### src/rtl/redmule_pkg.sv
// Shared types for the RedMulE Z store path: store configuration and sequencer state.
package redmule_pkg;

  localparam int unsigned ZStoreAw   = 32;
  localparam int unsigned ZStoreCntW = 16;

  typedef enum logic [1:0] {
    IDLE,
    RUN,
    DONE
  } z_store_state_e;

  typedef struct packed {
    logic [ZStoreAw-1:0]   base;
    logic [ZStoreAw-1:0]   row_stride;
    logic [ZStoreAw-1:0]   tile_stride;
    logic [ZStoreCntW-1:0] n_rows;
    logic [ZStoreCntW-1:0] n_tiles;
  } z_store_cfg_t;

endpackage

### src/rtl/redmule_z_store_fifo.sv
// Small decoupling FIFO holding {data, strobe} Z words; head visible combinationally.
module redmule_z_store_fifo #(
  parameter int unsigned Width = 8,
  parameter int unsigned Depth = 2
) (
  input  logic             clk_i,
  input  logic             rst_ni,
  input  logic             clear_i,
  input  logic             push_i,
  input  logic [Width-1:0] wdata_i,
  input  logic             pop_i,
  output logic [Width-1:0] rdata_o,
  output logic             full_o,
  output logic             empty_o
);

  localparam int unsigned PtrW = (Depth > 1) ? $clog2(Depth) : 1;
  localparam int unsigned CntW = $clog2(Depth + 1);

  logic [Width-1:0] mem_q [Depth];
  logic [PtrW-1:0]  wr_ptr_q, rd_ptr_q;
  logic [CntW-1:0]  cnt_q;
  logic             do_push, do_pop;

  function automatic logic [PtrW-1:0] ptr_inc(input logic [PtrW-1:0] p);
    return (p == PtrW'(Depth - 1)) ? '0 : p + 1'b1;
  endfunction

  assign full_o  = (cnt_q == CntW'(Depth));
  assign empty_o = (cnt_q == '0);
  assign do_pop  = pop_i & ~empty_o;
  // A full FIFO still takes a word when the head leaves in the same cycle.
  assign do_push = push_i & (~full_o | do_pop);
  assign rdata_o = mem_q[rd_ptr_q];

  always_ff @(posedge clk_i or negedge rst_ni) begin
    if (!rst_ni) begin
      wr_ptr_q <= '0;
      rd_ptr_q <= '0;
      cnt_q    <= '0;
    end else if (clear_i) begin
      wr_ptr_q <= '0;
      rd_ptr_q <= '0;
      cnt_q    <= '0;
    end else begin
      if (do_push) wr_ptr_q <= ptr_inc(wr_ptr_q);
      if (do_pop)  rd_ptr_q <= ptr_inc(rd_ptr_q);
      cnt_q <= cnt_q + CntW'(do_push) - CntW'(do_pop);
    end
  end

  always_ff @(posedge clk_i) begin
    if (do_push) mem_q[wr_ptr_q] <= wdata_i;
  end

endmodule

### src/rtl/redmule_z_store_sequencer.sv
// Turns a stream of strobed Z columns into strided row/tile memory writes over a req/gnt port.
module redmule_z_store_sequencer
  import redmule_pkg::*;
#(
  parameter int unsigned DW        = 288,
  parameter int unsigned AW        = ZStoreAw,
  parameter int unsigned CntW      = ZStoreCntW,
  parameter int unsigned FifoDepth = 2
) (
  input  logic            clk_i,
  input  logic            rst_ni,
  input  logic            clear_i,
  input  logic            start_i,
  input  logic [AW-1:0]   base_addr_i,
  input  logic [AW-1:0]   row_stride_i,
  input  logic [AW-1:0]   tile_stride_i,
  input  logic [CntW-1:0] n_rows_i,
  input  logic [CntW-1:0] n_tiles_i,
  input  logic            z_valid_i,
  input  logic [DW-1:0]   z_data_i,
  input  logic [DW/8-1:0] z_strb_i,
  output logic            z_ready_o,
  output logic            mem_req_o,
  input  logic            mem_gnt_i,
  output logic [AW-1:0]   mem_addr_o,
  output logic [DW-1:0]   mem_wdata_o,
  output logic [DW/8-1:0] mem_be_o,
  output logic            mem_we_o,
  output logic            busy_o,
  output logic            tile_done_o,
  output logic            done_o
);

  localparam int unsigned SW = DW / 8;
  localparam int unsigned FW = DW + SW;

  z_store_state_e    state_q;
  z_store_cfg_t      cfg_q;
  logic [2*CntW-1:0] accepted_q, total_q;
  logic [CntW-1:0]   row_q, tile_q;
  logic [AW-1:0]     row_off_q, tile_off_q;

  logic [FW-1:0] fifo_rdata;
  logic          fifo_full, fifo_empty;
  logic [DW-1:0] head_data;
  logic [SW-1:0] head_strb;
  logic          run, head_live, push, pop, last_row, last_tile;

  redmule_z_store_fifo #(
    .Width (FW),
    .Depth (FifoDepth)
  ) i_fifo (
    .clk_i   (clk_i),
    .rst_ni  (rst_ni),
    .clear_i (clear_i),
    .push_i  (push),
    .wdata_i ({z_data_i, z_strb_i}),
    .pop_i   (pop),
    .rdata_o (fifo_rdata),
    .full_o  (fifo_full),
    .empty_o (fifo_empty)
  );

  assign head_data = fifo_rdata[FW-1:SW];
  assign head_strb = fifo_rdata[SW-1:0];

  assign run       = (state_q == RUN);
  assign busy_o    = run;
  assign z_ready_o = run & ~fifo_full & (accepted_q < total_q);
  assign push      = z_valid_i & z_ready_o;

  // A head with no enabled bytes still consumes its row, just without a request.
  assign head_live = run & ~fifo_empty;
  assign mem_req_o = head_live & (|head_strb);
  assign pop       = head_live & (~(|head_strb) | mem_gnt_i);

  assign mem_we_o    = mem_req_o;
  assign mem_addr_o  = cfg_q.base + tile_off_q + row_off_q;
  assign mem_wdata_o = mem_req_o ? head_data : '0;
  assign mem_be_o    = mem_req_o ? head_strb : '0;

  assign last_row  = (row_q == cfg_q.n_rows - 1'b1);
  assign last_tile = (tile_q == cfg_q.n_tiles - 1'b1);

  always_ff @(posedge clk_i or negedge rst_ni) begin
    if (!rst_ni) begin
      state_q     <= IDLE;
      cfg_q       <= '0;
      accepted_q  <= '0;
      total_q     <= '0;
      row_q       <= '0;
      tile_q      <= '0;
      row_off_q   <= '0;
      tile_off_q  <= '0;
      tile_done_o <= 1'b0;
      done_o      <= 1'b0;
    end else if (clear_i) begin
      state_q     <= IDLE;
      cfg_q       <= '0;
      accepted_q  <= '0;
      total_q     <= '0;
      row_q       <= '0;
      tile_q      <= '0;
      row_off_q   <= '0;
      tile_off_q  <= '0;
      tile_done_o <= 1'b0;
      done_o      <= 1'b0;
    end else begin
      tile_done_o <= 1'b0;
      done_o      <= 1'b0;
      if (push) accepted_q <= accepted_q + 1'b1;
      unique case (state_q)
        IDLE: begin
          if (start_i) begin
            cfg_q       <= '{base: base_addr_i, row_stride: row_stride_i,
                             tile_stride: tile_stride_i, n_rows: n_rows_i,
                             n_tiles: n_tiles_i};
            accepted_q  <= '0;
            total_q     <= {{CntW{1'b0}}, n_rows_i} * {{CntW{1'b0}}, n_tiles_i};
            row_q       <= '0;
            tile_q      <= '0;
            row_off_q   <= '0;
            tile_off_q  <= '0;
            if ((n_rows_i == '0) || (n_tiles_i == '0)) begin
              state_q <= DONE;
              done_o  <= 1'b1;
            end else begin
              state_q <= RUN;
            end
          end
        end
        RUN: begin
          if (pop) begin
            if (last_row) begin
              row_q       <= '0;
              row_off_q   <= '0;
              tile_off_q  <= tile_off_q + cfg_q.tile_stride;
              tile_q      <= tile_q + 1'b1;
              tile_done_o <= 1'b1;
              if (last_tile) begin
                state_q <= DONE;
                done_o  <= 1'b1;
              end
            end else begin
              row_q     <= row_q + 1'b1;
              row_off_q <= row_off_q + cfg_q.row_stride;
            end
          end
        end
        DONE:    state_q <= IDLE;
        default: state_q <= IDLE;
      endcase
    end
  end

endmodule
### config.mk
export PLATFORM = ihp-sg13g2
export DESIGN_NAME = redmule_z_store_sequencer
export DESIGN_NICKNAME = d
export VERILOG_FILES = /design/src/rtl/redmule_pkg.sv /design/src/rtl/redmule_z_store_fifo.sv /design/src/rtl/redmule_z_store_sequencer.sv
export SDC_FILE = /design/constraint.sdc
export NUM_CORES = 2
export LEC_CHECK = 0
export ABC_AREA = 1
export BUFFER_PORTS_ARGS = -buffer_cell sg13g2_buf_2
export CORE_ASPECT_RATIO = 1.5
export CORE_UTILIZATION = 58
export CTS_BUF_LIST = sg13g2_buf_16
export DETAILED_ROUTE_END_ITERATION = 6
export MAX_ROUTING_LAYER = Metal4
export PLACE_DENSITY_LB_ADDON = 0.25
export SLEW_MARGIN = 15
export SYNTH_ARGS = -nofsm -noshare
export SYNTH_HDL_FRONTEND = slang
export SYNTH_SLANG_ARGS = --single-unit
### constraint.sdc
create_clock -name clk_i -period 4.02 [get_ports clk_i]
set_input_delay 0.402 -clock clk_i [delete_from_list [all_inputs] [get_ports clk_i]]
set_output_delay 0.402 -clock clk_i [all_outputs]
set_load 0.03 [all_outputs]
Word-level counts from Yosys, hierarchy flattened
Memories as Yosys holds them, arrays and structs flattened.
Index checks and enable logic that the tools add are counted.
- equality and inequality tests: 8
- multiply operators: 1
- reductions and logical operators: 15
- $add $sub $neg: 13
- bitwise logic cells: 13
- mux-type cells: 57
- magnitude comparators: 1
- operator list (operator ; count):
    $mux W32 ; 14
    $mux W128 ; 3
    $mux W288 ; 1
    $add A32 B32 Y32 ; 4
    $pmux W32 S2 ; 2
    $mux W16 ; 7
    $pmux W16 S2 ; 2
    $mux W36 ; 1
    $reduce_or A36 Y1 ; 1
    $add A16 B1 Y16 const B ; 2
    $add A32 B1 Y32 const B ; 1
    $eq A16 B16 Y1 ; 2
    $logic_not A16 Y1 ; 2
    $lt A32 B32 Y1 ; 1
    $mul A16 B16 Y32 ; 1
    $sub A16 B1 Y16 const B ; 2
    $mux W1 ; 18
    $mux W2 ; 7
    $ne A3 B2 Y1 const B ; 3
    $and A1 B1 Y1 ; 8
    $reduce_and A4 Y1 ; 2
    $reduce_bool A2 Y1 ; 4
    $logic_not A2 Y1 ; 2
    $pmux W2 S2 ; 1
    13 further kinds ; 17
- memory bits (writable): 648
- register bits: 296
- logic and storage cells: 126
- memories kept: 1
- memories (memory ; words ; width ; read ports ; clocked after Yosys merged registers in ; write ports ; line ; text):
    i_fifo.mem_q ; 2 ; 324 ; 1 ; 0 ; 1 ; redmule_z_store_fifo.sv:20 ; logic [Width-1:0] mem_q [Depth];

Logic depth before layout (Yosys ltp)
An unclocked memory read counts as a cell.
- word-level depth: 11
- gate-level depth with buffers: 48

Cells and area by module
A second synthesis with hierarchy kept.
- cells, all modules: 7556
- area total of the unflattened synthesis: 110432.4 sq um
- modules (own cells, without submodules) (module ; cells an instance ; sequential area each (sq um) ; times used ; area an instance (sq um)):
    redmule_z_store_fifo ; 2815 ; 31940.7 ; 1 ; 56516.7
    redmule_z_store_sequencer ; 4741 ; 14304.7 ; 1 ; 53915.7

Worst setup path before layout
OpenSTA, ideal clock, no wires.
- path kind: in2reg
- start point: input port n_rows_i[4]
- end point: register total_q[31]
- cell stages on the path: 36
- required time: 3.903 ns
- arrival: 3.352 ns
- slack: 0.551 ns
- setup time: 0.117 ns
- path through: buf_16 buf_4 nand2_1 xor2_1 xor2_1 xor2_1 xnor2_1 xnor2_1 xor2_1 xor2_1 xor2_1 xor2_1 xnor2_1 xor2_1 inv_1 nor2_1 nor2_1 nand2_2 nand3_1 nand2_2 nand2_2 nand2_2 nand3_1 nand2_2 nand3_1 nand2_2 nand2_2 nand2_2 nand2_2 nand2_2 nand3_1 nand2_2 nand2_2 nand2_2 nand2_2 nand2_2
- word-level cells in the longest chain between the ends: 4
- RTL lines (item ; line ; text):
    start, declared ; redmule_z_store_sequencer.sv:17 ; input logic [CntW-1:0] n_rows_i,
    $mul A16 B16 Y32 ; redmule_z_store_sequencer.sv:119 ; total_q <= {{CntW{1'b0}}, n_rows_i} * {{CntW{1'b0}}, n_tiles_i};
    $mux W32 ; redmule_z_store_sequencer.sv:114 ; if (start_i) begin
    $mux W32 ; redmule_z_store_sequencer.sv:112 ; unique case (state_q)
    $mux W32 ; redmule_z_store_sequencer.sv:97 ; end else if (clear_i) begin
    end signal, assigned ; redmule_z_store_sequencer.sv:119 ;
    end, declared ; redmule_z_store_sequencer.sv:39 ; logic [2*CntW-1:0] accepted_q, total_q;
No other way between the ends. The select of a mux whose other input is x is not followed.
A chain may end at the register's enable or synchronous reset.

Final worst setup path
- start point: register cfg_q[97] (netlist name)
- end point: output port mem_addr_o[26]
- word-level cells in the longest chain between the ends: 2
- RTL lines (item ; line ; text):
    start, declared ; redmule_z_store_sequencer.sv:38 ; z_store_cfg_t cfg_q;
    start signal, assigned ; redmule_z_store_sequencer.sv:115 ; cfg_q <= '{base: base_addr_i, row_stride: row_stride_i,
    $add A32 B32 Y32 (2 in a row) ; redmule_z_store_sequencer.sv:78 ; assign mem_addr_o = cfg_q.base + tile_off_q + row_off_q;
    end, declared ; redmule_z_store_sequencer.sv:25 ; output logic [AW-1:0] mem_addr_o,
No other way between the ends.

==> impl_metrics.yaml <==
run_status:
  status: "complete, but fails checks"
  violations: "max-fanout violations, negative setup slack"
die:
  taps: 0
  die-width_um: 380
  rows: 136
  dieArea_sq_um: 210000
  core_area_sq_um: 177000
  initial_utilization: 0.585
  die_height_um: 553
  io_pins: 820
cells_and_area:
  nNetsFinal: 9471
  area_growth_pct: 24.7
  drive_gt1_frac: 0.142
synth:
  ys_warn_count: 1
  netlist_instances: 6879
  synth_compound_area_frac: 0.0931
  avgSynthCellArea_sq_um: 15.1
  synth_commonest_cells: "1,502 x nand2_1, 944 x dfrbpq_1, 639 x inv_1, 622 x mux2_1, 528 x a21oi_1"
  synthTopCellsByArea: "dfrbpq_1 45%, mux2_1 11%, nand2_1 11%"
  synth.most_common_cell: "nand2_1"
  synth_seq_area_share: 0.446
  synth.area.mux_share: 0.109
  yosys.area_share.simple: 0.202
  synth.distinct_cells: 38
  synth_comb_area_leader: "simple AND/OR/NAND/NOR gates"
  synth_area_leader_cell: "dfrbpq_1"
  ys_ff_latch: 944
  synth_top_area_frac: 0.446
  synth_area_sq_um: 104000
  synth_xor_area_frac: 0.0782
  synthFlopType: "dfrbpq_1"
cts:
  cts_htree_levels: 5
  numCtsBuffers: 167
  clock_latency_ns: 0.45
  clockBufferDepth: 4
  clk_pin_slew_ns: 0.02
  cts_tree: "built"
  cts_sinks: 944
  cts-root-buf: "buf_16"
setup_path:
  required_ns: 3.62
  worstPathArrival_ns: 3.90
  worstPathMaxFanout: 2
  crit_type: "flop to output port"
  endpoint_kind: "output port"
  crit_path_max_incr_delay_ns: 0.20
  crit_path_top_delay_cell: "o21ai_1"
  path_delay_family: "simple AND/OR/NAND/NOR gates"
  start_kind: "flop"
  cp_num_buf_inv: 2
  crit_path_frequent_cell: "nand2_2"
route:
  via_per_inst: 5.86
  routed.top_layer: "Metal4"
  num_vias: 52900
  drt-pass1-iter-count: 7
  wl_metal4_um: 19700
  wl_um: 248000
  route.detailed.drc: 0
  wl_metal2_um: 137000
  metal3_length_um: 91800
  drt_iter0_markers: 3758
  drtAntennaViolNets: 0
  wl_per_cell_um: 27.5
pwr:
  leakage_nw: 3970
  powerDensity_nw_per_um2: 313
  finalPower_mw: 40.5
  ir_drop_mv: 13.7
grt:
  grt_pass1_wl_um: 352000
  grt.total_usage: 0.192
  grt_antenna_before_repair: 3
  grt_max_degree: 17
  grt-ovfl-total: 0
  grt_pass1_vias: 49400
sta:
  whs_ns: 0.165
  fin_setup_tns_ns: -1.84
  clock_skew_ns: 0.0537
  relSlewSlack: 0.833
  fin_crit_sh: 1.07
  worst_slew_pin_slew_ns: 0.418
  fin_crit_ns: 4.31
  maxSlewViolCount: 0
  timing_hold_violations_final: 0
  grt_setup_unrepaired: "true"
  fmax_mhz: 232
  fin_ws_ns: -0.285
  drv_fanout: 1
  setup_viol: 12
placement:
  place.gp.congestion: 0.819
  hpwlAfterDp_um: 187000
  place_ws_ns: -0.0295
  port_buffers: 819
run:
  max_cap_violations: 0
hold_path:
  hold_path.class: "input port to flop"
-- state kept, by name, indices dropped and copies added, names as in the netlist --
signal	cells
i_fifo.cnt_q	2
i_fifo.mem_q	648
total_q	32
row_off_q	32
cfg_q	128
row_q	16
tile_done_o	1
state_q	2
tile_off_q	32
i_fifo.wr_ptr_q	1
i_fifo.rd_ptr_q	1
done_o	1
accepted_q	32
tile_q	16
-- where the power goes --
part           total (mW)  switching, mW  internal, mW
clock                9.46           3.06          6.41
sequential           18.8           1.29          17.5
combinational        12.3           6.68          5.59
-- cell type report --
type,count,area (sq um)
tie,648,4700
timing repair buffer,1735,16400
fill,7615,47800
antenna,2,10.9
multi-input combinational,4864,50300
clock buffer,177,8030
inverter,653,3600
sequential,944,46300
-- layout by cell type, fill, tap and decap left out, types with 6 or more instances in the layout --
cell type	count
nor2_2	10
a22oi_1	29
nand2_1	1469
dlygate4sd3_1	219
xnor2_1	303
buf_2	877
a21oi_2	21
inv_1	634
buf_4	6
mux2_1	622
tiehi	648
nor2_1	424
o21ai_1	424
a21oi_1	512
nand4_1	27
and2_1	63
nor3_1	40
nand2b_1	126
a21o_1	44
buf_1	620
dfrbpq_1	940
nor2b_2	19
nor4_1	18
xor2_1	256
buf_16	177
nand3b_1	25
buf_8	13
nor2b_1	101
inv_2	16
nand2_2	119
nand3_1	185
nand2b_2	6
-- worst paths after layout --
| path | start | to | slack (ns) | depth (start not counted) |
|---|---|---|---|---|
| max | cfg_q[97] | mem_addr_o[26] | -0.29 | 35 |
| min | z_strb_i[23] | i_fifo.mem_q[0][23] | 0.17 | 3 |
| max reg2reg | total_q[2] | total_q[2] | -0.07 | 53 |
| min reg2reg | tile_q[6] | tile_q[6] | 0.30 | 2 |
| max in group asynchronous | rst_ni | row_q[9] | 2.59 | 6 |
| min in group asynchronous | rst_ni | cfg_q[41] | 0.40 | 2 |
-- timing repair --
item                       in CTS  in global routing
cloned                          0                  0
setup endpoints to repair     174                324
gates resized for setup        27                 91
hold buffers                    0                219
hold endpoints to repair        0                416
setup buffers                 131                117
pin swaps                      16                 48
-- worst reg2reg max path, delay by kind of cell (launching register included) --
family                 cells  stage delay (ns)
buffers and inverters     52             3.71
DFF                        1             0.19
AOI/OAI and AO/OA          1             0.05
-- cells by family (layout without fill, tap and decap cells) --
group / after synthesis / after routing
xor+xnor: 559 / 559
flops: 944 / 944
other cells: 1 / 650
mux: 622 / 622
simple gates: 2648 / 2648
buf+inv: 1070 / 2565
compound gates: 1035 / 1035
-- layer usage --
layer / track usage / vias to the layer above
Metal1: - / 26400
Metal2: 0.375 / 24200
Metal3: 0.192 / 2309
Metal4: 0.0102 / 0
Metal5: - / -
-- per-stage QoR --
| stage | cells | util | cell area, sq um |
|---|---|---|---|
| after floorplan | 7526 | - | 108000 |
| after global placement | 8437 | 0.654 | 116000 |
| after detailed placement | 8437 | 0.654 | 116000 |
| after CTS | 8745 | 0.705 | 125000 |
| after global routing | 9022 | 0.730 | 129000 |
| final | 9023 | 0.730 | 129000 |
Power figures use the tool's default switching activity.
